### src/rtl/jesd204_tx_link_seq.sv
// JESD204B transmit link-layer sequencer: CGS / ILAS / DATA generation, 4 octets
// per lane per clock, with a SYSREF-aligned LMFC counter and SYNC_n resync handling.
module jesd204_tx_link_seq #(
  parameter int LANES        = 4,
  parameter int SYNC_REQ_CYC = 4
) (
  input  logic                         CLK,
  input  logic                         RST_n,
  input  logic                         EN,
  input  logic [7:0]                   F,
  input  logic [4:0]                   K,
  input  logic [7:0]                   NUM_ILAS,
  input  logic [LANES-1:0]             LANE_EN,
  input  logic [LANES-1:0][13:0][7:0]  CFG,
  input  logic                         SYNC_n,
  input  logic                         SYSREF,
  input  logic [LANES-1:0][3:0][7:0]   DI,
  output logic [LANES-1:0][3:0][7:0]   DO,
  output logic [LANES-1:0][3:0]        DO_K,
  output logic                         RDY,
  output logic [1:0]                   STATE,
  output logic                         LMFC
);

  typedef enum logic [1:0] {
    ST_IDLE = 2'd0,
    ST_CGS  = 2'd1,
    ST_ILAS = 2'd2,
    ST_DATA = 2'd3
  } state_t;

  localparam int               RUN_W    = $clog2(SYNC_REQ_CYC + 1);
  localparam logic [RUN_W-1:0] RUN_LAST = RUN_W'(SYNC_REQ_CYC - 1);

  localparam logic [7:0] OCT_K28_5 = 8'hBC;
  localparam logic [7:0] OCT_R     = 8'h1C;
  localparam logic [7:0] OCT_A     = 8'h7C;
  localparam logic [7:0] OCT_Q     = 8'h9C;

  // Multiframe geometry; the configuration is static while the link runs.
  logic [13:0] f_plus1;
  logic [13:0] k_plus1;
  logic [13:0] mf_oct;
  logic [13:0] mf_oct_m1;
  logic [11:0] mf_cyc_m1;

  assign f_plus1   = {6'd0, F} + 14'd1;
  assign k_plus1   = {9'd0, K} + 14'd1;
  assign mf_oct    = f_plus1 * k_plus1;
  assign mf_oct_m1 = mf_oct - 14'd1;
  assign mf_cyc_m1 = mf_oct[13:2] - 12'd1;

  state_t           state_reg, state_next;
  logic [10:0]      lmfc_cnt_reg, lmfc_cnt_next;
  logic             sysref_d_reg;
  logic             sysref_edge;
  logic [10:0]      ilas_cyc_reg, ilas_cyc_next;
  logic [7:0]       ilas_mf_reg, ilas_mf_next;
  logic [RUN_W-1:0] run_reg, run_next;
  logic             ilas_cyc_last;

  logic [LANES-1:0][3:0][7:0] do_reg, do_next;
  logic [LANES-1:0][3:0]      do_k_reg, do_k_next;
  logic                       rdy_reg;
  logic [1:0]                 state_out_reg;
  logic                       lmfc_reg;

  assign sysref_edge   = SYSREF & ~sysref_d_reg;
  assign ilas_cyc_last = ({1'b0, ilas_cyc_reg} >= mf_cyc_m1);

  always_comb begin
    lmfc_cnt_next = lmfc_cnt_reg + 11'd1;
    if (sysref_edge || ({1'b0, lmfc_cnt_reg} >= mf_cyc_m1)) begin
      lmfc_cnt_next = 11'd0;
    end
  end

  // lmfc_cnt_next == 0 means the cycle after this edge is a multiframe
  // boundary, so ILAS octet 0 lines up with the LMFC pulse on the outputs.
  always_comb begin
    state_next    = state_reg;
    ilas_cyc_next = ilas_cyc_reg;
    ilas_mf_next  = ilas_mf_reg;
    run_next      = '0;
    if (!EN) begin
      state_next = ST_IDLE;
    end else begin
      case (state_reg)
        ST_IDLE: state_next = ST_CGS;
        ST_CGS: begin
          if ((lmfc_cnt_next == 11'd0) && SYNC_n) begin
            state_next    = ST_ILAS;
            ilas_cyc_next = 11'd0;
            ilas_mf_next  = 8'd0;
          end
        end
        ST_ILAS: begin
          if (!SYNC_n) begin
            state_next = ST_CGS;
          end else if (ilas_cyc_last) begin
            ilas_cyc_next = 11'd0;
            ilas_mf_next  = ilas_mf_reg + 8'd1;
            if (ilas_mf_reg == NUM_ILAS) begin
              state_next = ST_DATA;
            end
          end else begin
            ilas_cyc_next = ilas_cyc_reg + 11'd1;
          end
        end
        ST_DATA: begin
          if (!SYNC_n) begin
            if (run_reg == RUN_LAST) begin
              state_next = ST_CGS;
            end else begin
              run_next = run_reg + 1'b1;
            end
          end
        end
        default: state_next = ST_IDLE;
      endcase
    end
  end

  for (genvar gi = 0; gi < LANES; gi++) begin : g_lane
    for (genvar gj = 0; gj < 4; gj++) begin : g_oct
      logic [12:0] pos;
      logic [3:0]  cfg_idx;
      logic [7:0]  oct;
      logic        is_k;

      assign pos     = {ilas_cyc_reg, 2'(gj)};
      assign cfg_idx = pos[3:0] - 4'd2;

      always_comb begin
        oct  = 8'h00;
        is_k = 1'b0;
        if (LANE_EN[gi]) begin
          case (state_reg)
            ST_CGS: begin
              oct  = OCT_K28_5;
              is_k = 1'b1;
            end
            ST_ILAS: begin
              if (pos == 13'd0) begin
                oct  = OCT_R;
                is_k = 1'b1;
              end else if ({1'b0, pos} == mf_oct_m1) begin
                oct  = OCT_A;
                is_k = 1'b1;
              end else if ((ilas_mf_reg == 8'd1) && (pos == 13'd1)) begin
                oct  = OCT_Q;
                is_k = 1'b1;
              end else if ((ilas_mf_reg == 8'd1) && (pos >= 13'd2) && (pos <= 13'd15)) begin
                oct = CFG[gi][cfg_idx];
              end else begin
                oct = pos[7:0];
              end
            end
            ST_DATA: oct = DI[gi][gj];
            default: oct = 8'h00;
          endcase
        end
      end

      assign do_next[gi][gj]   = oct;
      assign do_k_next[gi][gj] = is_k;
    end
  end

  always_ff @(posedge CLK or negedge RST_n) begin
    if (!RST_n) begin
      state_reg     <= ST_IDLE;
      lmfc_cnt_reg  <= 11'd0;
      sysref_d_reg  <= 1'b0;
      ilas_cyc_reg  <= 11'd0;
      ilas_mf_reg   <= 8'd0;
      run_reg       <= '0;
      do_reg        <= '0;
      do_k_reg      <= '0;
      rdy_reg       <= 1'b0;
      state_out_reg <= 2'd0;
      lmfc_reg      <= 1'b0;
    end else begin
      state_reg     <= state_next;
      lmfc_cnt_reg  <= lmfc_cnt_next;
      sysref_d_reg  <= SYSREF;
      ilas_cyc_reg  <= ilas_cyc_next;
      ilas_mf_reg   <= ilas_mf_next;
      run_reg       <= run_next;
      do_reg        <= do_next;
      do_k_reg      <= do_k_next;
      rdy_reg       <= (state_reg == ST_DATA);
      state_out_reg <= state_reg;
      lmfc_reg      <= (lmfc_cnt_reg == 11'd0);
    end
  end

  assign DO    = do_reg;
  assign DO_K  = do_k_reg;
  assign RDY   = rdy_reg;
  assign STATE = state_out_reg;
  assign LMFC  = lmfc_reg;

endmodule
### config.mk
export PLATFORM = asap7
export DESIGN_NAME = jesd204_tx_link_seq
export DESIGN_NICKNAME = d
export VERILOG_FILES = /design/src/rtl/jesd204_tx_link_seq.sv
export SDC_FILE = /design/constraint.sdc
export NUM_CORES = 1
export LEC_CHECK = 0
export BUFFER_PORTS_ARGS = -buffer_cell BUFx4_ASAP7_75t_R
export CELL_PAD_IN_SITES_DETAIL_PLACEMENT = 0
export CELL_PAD_IN_SITES_GLOBAL_PLACEMENT = 2
export CORE_AREA = 0.5 0.5 36.8 22.5
export CORNER = BC
export CTS_BUF_LIST = BUFx4_ASAP7_75t_R BUFx8_ASAP7_75t_R
export CTS_CLUSTER_DIAMETER = 20
export CTS_CLUSTER_SIZE = 25
export DETAILED_ROUTE_END_ITERATION = 6
export DIE_AREA = 0 0 37.3 23
export PLACE_DENSITY_LB_ADDON = 0.08
export SLEW_MARGIN = 10
export SYNTH_ARGS = -nofsm -noshare
export SYNTH_HDL_FRONTEND = slang
export SYNTH_SLANG_ARGS = --single-unit
### constraint.sdc
# times in ps, capacitances in fF
create_clock -name CLK -period 1530 [get_ports CLK]
set_input_delay 0 -clock CLK [delete_from_list [all_inputs] [get_ports CLK]]
set_output_delay 0 -clock CLK [all_outputs]
set_load 10 [all_outputs]
==> results.json, run 1 <==
{
  "max_freq_mhz": 1200,
  "tightest_slew_ps": 307,
  "ctsLongestPathBuffers": 2,
  "reg2reg_depth": 14,
  "ant_nets": 0,
  "core_area_sq_um": 792,
  "layout.nets": 4078,
  "cp-end-kind": "flop",
  "numCtsBuffers": 17,
  "die_y_um": 23,
  "synth_comb_area_leader": "compound AO/OA/AOI/OAI gates",
  "regToRegEndpoint": "DO[49]",
  "cts_sinks": 184,
  "synthCells": 2251,
  "clkTransAtPathRegs_ps": 16,
  "fin_crit_ps": 831,
  "rsz0062_at_grt": "false",
  "drt_iter0_markers": 634,
  "crit_start": "F[0]",
  "timing.hold.ws_ps": 1.88,
  "dieArea_sq_um": 858,
  "hold_viol": 0,
  "post-route-period-util_pct": 54.3,
  "drv.max_cap_violation_count": 0,
  "outcome": "finished clean",
  "vias_per_cell": 7.51,
  "synth_warnings": 1,
  "netlist_area_sq_um": 266,
  "maxSlewViolCount": 0,
  "peakVddDrop_mv": 0.870,
  "postSynthAreaPerCell_sq_um": 0.118,
  "fin_skew_ps": 4.78,
  "die_w_um": 37.3,
  "grt_max_degree": 117,
  "setup_viol": 0,
  "drive_above_1_share_pct": 57.0,
  "cts_root_buf": "BUFx8",
  "setup-tns-final_ps": 0,
  "via_count": 27559,
  "portBuffers": 753,
  "ys_ff_latch": 184,
  "seq_area_frac_synth_pct": 26.2,
  "cp.required_ps": 1580,
  "largest_reg_flops": 128,
  "crit_path_max_incr_delay_ps": 113,
  "dp_hpwl_um": 8870,
  "grt_pass1_vias": 25419,
  "drt_wl_total_um": 11400,
  "ff2ff_setup_slack_ps": 1039,
  "slew_headroom_pct": 4.04,
  "synthFlopType": "DFFASRHQNx1",
  "clock_latency_ps": 54,
  "placementRows": 81,
  "cts_tree": "built",
  "drt-wirelength-per-cell_um": 3.09,
  "cp_max_fo": 19,
  "hold_class": "in2async",
  "drc": 0,
  "grt_usage_pct": 15.5,
  "cpMaxStageDelayCell": "FAx1",
  "synth-adder-area-share_pct": 1.57,
  "start_util_pct": 33.6,
  "criticalPathCategory": "in2reg",
  "areaGrowthSynthToFinish_pct": 43.2,
  "grt_pass1_wl_um": 15900,
  "synth-xor-area-share_pct": 4.53,
  "ys_types": 52,
  "cp.arrival_ps": 881,
  "synthSimpleGateAreaFrac_pct": 24.1,
  "cts-resized-gates": 0,
  "gp_congestion": 0.622,
  "htreeDepth": 4,
  "pin_count": 754,
  "reg2reg_from": "ilas_cyc_reg[1]",
  "total_power_mw": 0.764,
  "num_antenna_cells": 0,
  "dr.pass1.iters": 4,
  "start_kind": "input port",
  "synth_compound_area_share_pct": 34.1,
  "cts_setup_buffers": 0,
  "async_reset_ff_share_pct": 100,
  "leakage_nw": 237,
  "power.density_nw_per_um2": 2000,
  "grt-ovfl-total": 0,
  "cp-endpoint": "DO[49]"
}
-- area by class of cell --
| type | count | area [sq um] |
|---|---|---|
| Clock buffer | 19 | 3.25 |
| Clock inverter | 13 | 2.55 |
| Fill cell | 4582 | 411 |
| Inverter | 277 | 12.2 |
| Multi-Input combinational cell | 1612 | 171 |
| Sequential cell | 184 | 69.8 |
| Tap cell | 203 | 5.92 |
| Tie cell | 184 | 8.05 |
| Timing Repair Buffer | 1180 | 109 |
-- routing by layer --
layer / up-vias / global-route usage, % / wire (um)
M1: 9990 / - / -
M6: 0 / 0 / 4
M4: 508 / 8.25 / 1570
M5: 6 / 4.58 / 534
M7: - / 0 / 0
M2: 14857 / 37.2 / 4510
M3: 2198 / 26.9 / 4740
-- cells by family after synthesis --
group                      count (synthesis)
DFF                                      184
AOI/OAI and AO/OA                        817
and+or+nand+nor                          697
adders and majority gates                 23
other                                      1
buffers and inverters                    454
xor gates and xnor gates                  75
-- worst max-delay path, delay by kind of cell --
kind            cells  cell delay (ps)
compound gates      8              189
xor+xnor            2               41
fa+ha+maj           3              180
buf+inv             5              141
simple gates       10              310
-- repair_timing --
item | CTS | global route
endpoints found under the setup margin | 0 | 0
hold buffers | 413 | 1
hold endpoints to repair | 224 | 1
-- stage by stage --
stage | setup WS [ps] | instance area (sq um) | util, % | std cells
finish | 699 | 381 | 48.1 | 3672
global route | 674 | 381 | 48.1 | 3672
CTS | 706 | 381 | 48.1 | 3670
detailed placement | 673 | 345 | 43.6 | 3225
global placement | 683 | 345 | 43.6 | 3225
floorplan | 841 | 274 | - | 2434
-- power by group --
group / switching (mW) / internal, mW / leakage, nW
clock: 0.0801 / 0.0616 / 3.87
sequential: 0.00918 / 0.129 / 19.4
combinational: 0.235 / 0.249 / 213
total: 0.324 / 0.439 / 237
-- cells in the final DEF, fill, tap and decap left out, types with 5 or more instances in the layout --
cell type / count
AOI21x1: 16
OR5x1: 9
OA211x2: 80
OR2x2: 68
AND4x1: 28
BUFx4: 754
BUFx3: 8
NAND3x1: 8
OAI22x1: 12
MAJx2: 7
NAND2x1: 82
AND3x1: 71
AO31x2: 5
AO32x1: 38
AOI211x1: 7
OR4x1: 14
AO21x1: 283
XNOR2x2: 57
AND5x1: 7
OAI21x1: 29
DFFASRHQNx1: 184
AO22x2: 9
BUFx8: 18
BUFx2: 414
AOI221x1: 6
NOR2x1: 47
FAx1: 16
OA31x2: 10
AO22x1: 83
AO211x2: 5
AO221x1: 24
TIEHIx1: 184
OR3x1: 51
AND2x2: 290
XOR2x2: 15
NOR3x1: 10
OA22x2: 5
INVx1: 274
OA21x2: 189
AOI22x1: 6
-- cell usage after synthesis, types with 14 or more instances --
library cell  instances  share of area, %
AO32x1               38               1.7
OAI21x1              29               1.3
AND4x1               28               1.1
AO22x1               83               4.1
XNOR2x2              57               3.4
FAx1                 16               1.2
OA21x2              189               7.2
NAND2x1              82               2.7
NOR2x1               47               1.5
OA211x2              80               3.5
BUFx2               166               4.5
INVx1               277               4.5
XOR2x2               15              0.90
AND3x1               72               2.4
AO221x1              24               1.3
AO21x1              283               9.3
OR4x1                14              0.54
AOI21x1              16              0.70
DFFASRHQNx1         184                26
OR3x1                51               1.7
OR2x2                68               2.2
AND2x2              290               9.5
-- worst min path at each step --
stage / end / cells after the start
after floorplan: DO[0] / 0
after global placement: sysref_d_reg / 1
after detailed placement: sysref_d_reg / 1
after CTS: DO[23] / 5
after global routing: lmfc_cnt_reg[10] / 5
final: lmfc_cnt_reg[10] / 5
Power figures use the tool's default switching activity.
==> inputs of run 2 (changes only) <==
- CORE_AREA: 0.5 0.5 36.8 22.5 -> 0.5 0.5 38.5 23.6
- DIE_AREA: 0 0 37.3 23 -> 0 0 39 24.1
- clock period: 1530 -> 790 ps (I/O delays scaled with it)
==> run 2 against run 1 <==
  * Count of clock-buffer cells in the layout down 2
  * Final cell count rose by 0.71%
  * Clock skew increased by 5.0 ps
  * Sequential cell count unchanged
  * Routed wire length increased by 3.3%
  * Combinational power grew 96%
  * Via count fell by 0.58%
  * Power rose by 94%
  * Sequential power increased by 93%
  * Hold slack better by 3.0 ps
  * Critical endpoint is now DO[41]
  * Largest cell class unchanged
==> results.json, run 2 (same netlist as run 1, synthesis figures left out) <==
{
  "outcome": "finished clean",
  "max_freq_mhz": 1360,
  "criticalPathCategory": "in2reg",
  "reg2reg_depth": 14,
  "drc": 0,
  "fin_crit_ps": 735,
  "leakage_nw": 238,
  "numCtsBuffers": 17,
  "dieArea_sq_um": 940,
  "post-route-period-util_pct": 93.0,
  "start_kind": "input port",
  "tightest_slew_ps": 260,
  "ff2ff_setup_slack_ps": 342,
  "setup_viol": 0,
  "hold_path_depth": 5,
  "slew_headroom_pct": 18.6,
  "drt-wirelength-per-cell_um": 3.17,
  "via_count": 27400,
  "ctsLongestPathBuffers": 2,
  "dr.pass1.iters": 4,
  "ant_nets": 0,
  "layoutNonFillerInstCount": 3698,
  "die_y_um": 24.1,
  "cpMostUsedCell": "AO22x1",
  "core_area_sq_um": 870,
  "grt_max_degree": 82,
  "htreeDepth": 4,
  "rsz0062_at_grt": "false",
  "power.density_nw_per_um2": 3870,
  "layout.nets": 4095,
  "clkTransAtPathRegs_ps": 16,
  "drt_iter0_markers": 481,
  "pin_count": 754,
  "cts_sinks": 184,
  "fin_skew_ps": 9.76,
  "dp_hpwl_um": 9220,
  "cp-end-kind": "flop",
  "placementRows": 85,
  "cp_max_fo": 25,
  "cts_root_buf": "BUFx8",
  "cp.required_ps": 833,
  "maxSlewViolCount": 0,
  "setup-tns-final_ps": 0,
  "crit_path_max_incr_delay_ps": 90,
  "vias_per_cell": 7.41,
  "num_antenna_cells": 0,
  "portBuffers": 753,
  "final_util_pct": 44.0,
  "grt-ovfl-total": 0,
  "grt_pass1_wl_um": 16300,
  "clock_latency_ps": 60,
  "drv.max_cap_violation_count": 0,
  "dp_cells": 3245,
  "grt_usage_pct": 14.6,
  "cts_tree": "built",
  "start_util_pct": 30.6,
  "gp_congestion": 0.610,
  "postPlaceCellArea_sq_um": 346,
  "die_w_um": 39,
  "cpMaxStageDelayCell": "FAx1",
  "largest_reg_flops": 128,
  "hold_class": "in2reg",
  "hold_viol": 0,
  "cp.arrival_ps": 778,
  "areaGrowthSynthToFinish_pct": 43.5,
  "drive_above_1_share_pct": 57.2,
  "grt_pass1_vias": 25267,
  "final_area_sq_um": 382,
  "drt_wl_total_um": 11700,
  "peakVddDrop_mv": 1.63,
  "final_common_cell": "BUFx4",
  "final_cell_mix": "BUFx4, BUFx2, AND2x2"
}
run 2: changes by cell type in the layout (fill, tap and decap cells not counted):
cell,previous run,this run
BUFx2,414,421
BUFx4,754,753
INVx2,3,4
CKINVDCx5p33,3,1
BUFx3,8,18
BUFx16f,1,0
INVx3,4,3
INVx5,2,5
run 2: layout make-up:
class / instances / area (sq um)
Inverter: 277 / 12.2
Clock buffer: 17 / 2.97
Clock inverter: 14 / 2.20
Timing Repair Buffer: 1197 / 110
Multi-Input combinational cell: 1612 / 171
Sequential cell: 184 / 69.8
Tap cell: 213 / 6.21
Fill cell: 4840 / 488
Tie cell: 184 / 8.05
run 2: power by group:
group          total [mW]  internal, mW  switching [mW]
Combinational       0.948         0.486           0.462
Sequential          0.266         0.249          0.0167
Clock               0.266         0.111           0.155
run 2: worst max-delay path, delay by kind of cell:
kind / cells / cell delay, ps
AOI/OAI and AO/OA: 7 / 154
xor gates and xnor gates: 3 / 91
adders and majority gates: 3 / 146
buffers and inverters: 5 / 88
and+or+nand+nor: 11 / 281
run 2: routing by layer:
metal  GRT usage, %  share of wire (%)  wire [um]
M2             34.2                 40       4720
M3             25.5                 42       4920
M4             7.75                 12       1450
M5             5.08                5.4        638
M6                0                  0          0
M7                0                  0          0
run 2: final timing paths:
path,from,end
setup / recovery,K[0],DO[41]
setup reg to reg,ilas_cyc_reg[1],DO[35]
hold reg to reg,run_reg[2],run_reg[2]
min in group asynchronous,RST_n,RDY
max in group asynchronous,RST_n,DO[126]
hold / removal,CFG[36],DO[20]
run 2: stage by stage:
step           power [mW]  worst slack, ps  hold slack, ps
3_5_place_dp         1.17             14.5            7.79
3_3_place_gp         1.16             20.9            7.83
5_1_grt              1.53             33.7         0.00926
2_1_floorplan       0.946              101           -16.9
4_1_cts              1.48             64.1          0.0515
6_report             1.48             54.9            4.90
run 2: timing repair:
item	4_1_cts	5_1_grt
hold endpoints to repair	236	6
setup buffers	0	0
hold buffers	417	5
==> inputs of run 3 (changes only) <==
- CTS_BUF_LIST: BUFx4_ASAP7_75t_R BUFx8_ASAP7_75t_R -> default
==> run 3 against run 2 <==
  * Clock skew is 13 ps higher
  * Combinational power increased by 2%
  * Sequential cell count stayed put
  * Final cell count grew 4.3%
  * Register-to-register slack lost 13 ps
  * Hold slack lost 3.1 ps
  * Sequential share of layout area is 0.66 points lower
  * Utilization is 1.6 points higher
  * Largest cell class unchanged
  * First-iteration DRC count increased by 21%
  * Worst setup slack better by 1.6 ps
==> results.json, run 3 (same netlist as run 1, synthesis figures left out) <==
{
  "start_kind": "input port",
  "leakage_nw": 248,
  "clock_latency_ps": 76,
  "tightest_slew_ps": 256,
  "grt_max_degree": 82,
  "areaGrowthSynthToFinish_pct": 48.9,
  "pin_count": 754,
  "hp-start": "DI[112]",
  "drt_iter0_markers": 580,
  "die_y_um": 24.1,
  "core_area_sq_um": 870,
  "dp_hpwl_um": 9220,
  "placementRows": 85,
  "die_w_um": 39,
  "cp-end-kind": "flop",
  "portBuffers": 753,
  "via_count": 28183,
  "cts_tree": "built",
  "wl_m2_um": 4710,
  "start_util_pct": 30.6,
  "ff2ff_setup_slack_ps": 329,
  "rsz0062_at_grt": "false",
  "grt_pass1_wl_um": 16500,
  "cp.required_ps": 848,
  "route.m4.wl_um": 1500,
  "hold_path_depth": 7,
  "num_antenna_cells": 0,
  "cts_sinks": 184,
  "drt-wirelength-per-cell_um": 3.08,
  "max_freq_mhz": 1360,
  "cts_setup_buffers": 0,
  "htreeDepth": 4,
  "min_to": "DO[112]",
  "drv.max_cap_violation_count": 0,
  "setup_slack_ps": 56.5,
  "outcome": "finished clean",
  "cp.arrival_ps": 791,
  "hold_viol": 0,
  "power.density_nw_per_um2": 4120,
  "wl_m3_um": 5020,
  "final_cell_mix": "BUFx4, BUFx2, AND2x2",
  "gp_congestion": 0.610,
  "cts_root_buf": "BUFx8",
  "drive_above_1_share_pct": 59.1,
  "clkTransAtPathRegs_ps": 14,
  "timing.hold.ws_ps": 1.77,
  "dr.pass1.iters": 4,
  "largest_reg_flops": 128,
  "ctsLongestPathBuffers": 2,
  "criticalPathCategory": "in2reg",
  "grt-ovfl-total": 0,
  "grt_usage_pct": 14.8,
  "fin_crit_ps": 733,
  "hold_buffers": 570,
  "post-route-period-util_pct": 92.8,
  "cp_max_fo": 25,
  "numCtsBuffers": 17,
  "final_common_cell": "BUFx4",
  "reg2reg_from": "ilas_cyc_reg[1]",
  "hold_class": "in2reg",
  "regToRegEndpoint": "DO[24]",
  "peakVddDrop_mv": 2.50,
  "vias_per_cell": 7.31,
  "dieArea_sq_um": 940,
  "slew_headroom_pct": 19.9,
  "pre_cts_ws_ps": 14.5,
  "maxSlewViolCount": 0,
  "setup-tns-final_ps": 0,
  "fin_skew_ps": 22.3,
  "layout.nets": 4254,
  "setup_viol": 0,
  "drc": 0,
  "fillers": 4904,
  "grt_pass1_vias": 26091,
  "drt_wl_total_um": 11900,
  "ant_nets": 0,
  "reg2reg_depth": 8
}
[run 3: cell types whose count changed in the layout (fill, tap and decap cells not counted)]
cell	before	now
BUFx8	18	2
BUFx12	0	2
BUFx16f	0	16
BUFx2	421	580
INVx2	4	2
[run 3: where the power goes]
group / internal (mW) / switching (mW)
registers: 0.250 / 0.0167
clock network: 0.226 / 0.174
logic: 0.499 / 0.467
total: 0.975 / 0.658
[run 3: worst max-delay path by stage]
stage	start	endpoint	slack (ps)	cells after the start
finish	K[0]	DO[113]	57	28
global route	K[0]	DO[113]	31	28
CTS	K[0]	DO[17]	67	28
detailed placement	K[0]	ilas_mf_reg[4]	15	27
global placement	K[0]	ilas_mf_reg[4]	21	27
floorplan	F[1]	DO[114]	101	30
[run 3: metrics by stage]
step           instance area [sq um]  cells  utilization, %  power [mW]
6_report                         397   3857            45.6        1.63
5_1_grt                          397   3857            45.6        1.68
3_5_place_dp                     346   3245            39.8        1.17
3_3_place_gp                     346   3245            39.8        1.16
4_1_cts                          396   3846            45.5        1.63
2_1_floorplan                    274   2434               -       0.946
[run 3: worst max-delay path, stage by stage]
cell	delay, ps
BUFx4	27
AND4x2	40
XOR2x2	43
AND3x1	21
AO21x1	11
AO22x1	21
XNOR2x2	29
FAx1	30
INVx1	15
FAx1	89
AOI22x1	26
AO221x1	31
AND2x2	19
MAJx2	26
AND5x1	22
AO21x1	16
OR3x1	22
OR4x2	39
AND5x2	32
AO22x1	26
XNOR2x1	14
AND4x1	27
AND3x1	40
NOR2x2	30
AO32x1	36
BUFx2	14
AND2x2	13
BUFx2	13
[run 3: area by class of cell]
cell class              instances  area (sq um)  share of cell area [%]
multi-input cells            1612           171                    43.1
well taps                     213          6.21                    1.57
tie cells                     184          8.05                    2.03
inverters                     277          12.2                    3.07
clock inverters                12          2.08                   0.526
repair buffers               1356           121                    30.6
clock buffers                  19          5.77                    1.46
flip-flops and latches        184          69.8                    17.6
[run 3: per-layer routing]
layer	vias up	global-route usage, %
M6	0	0
M7	-	0
M3	2051	26.0
M4	544	7.85
M1	10339	-
M5	6	4.99
M2	15243	34.4
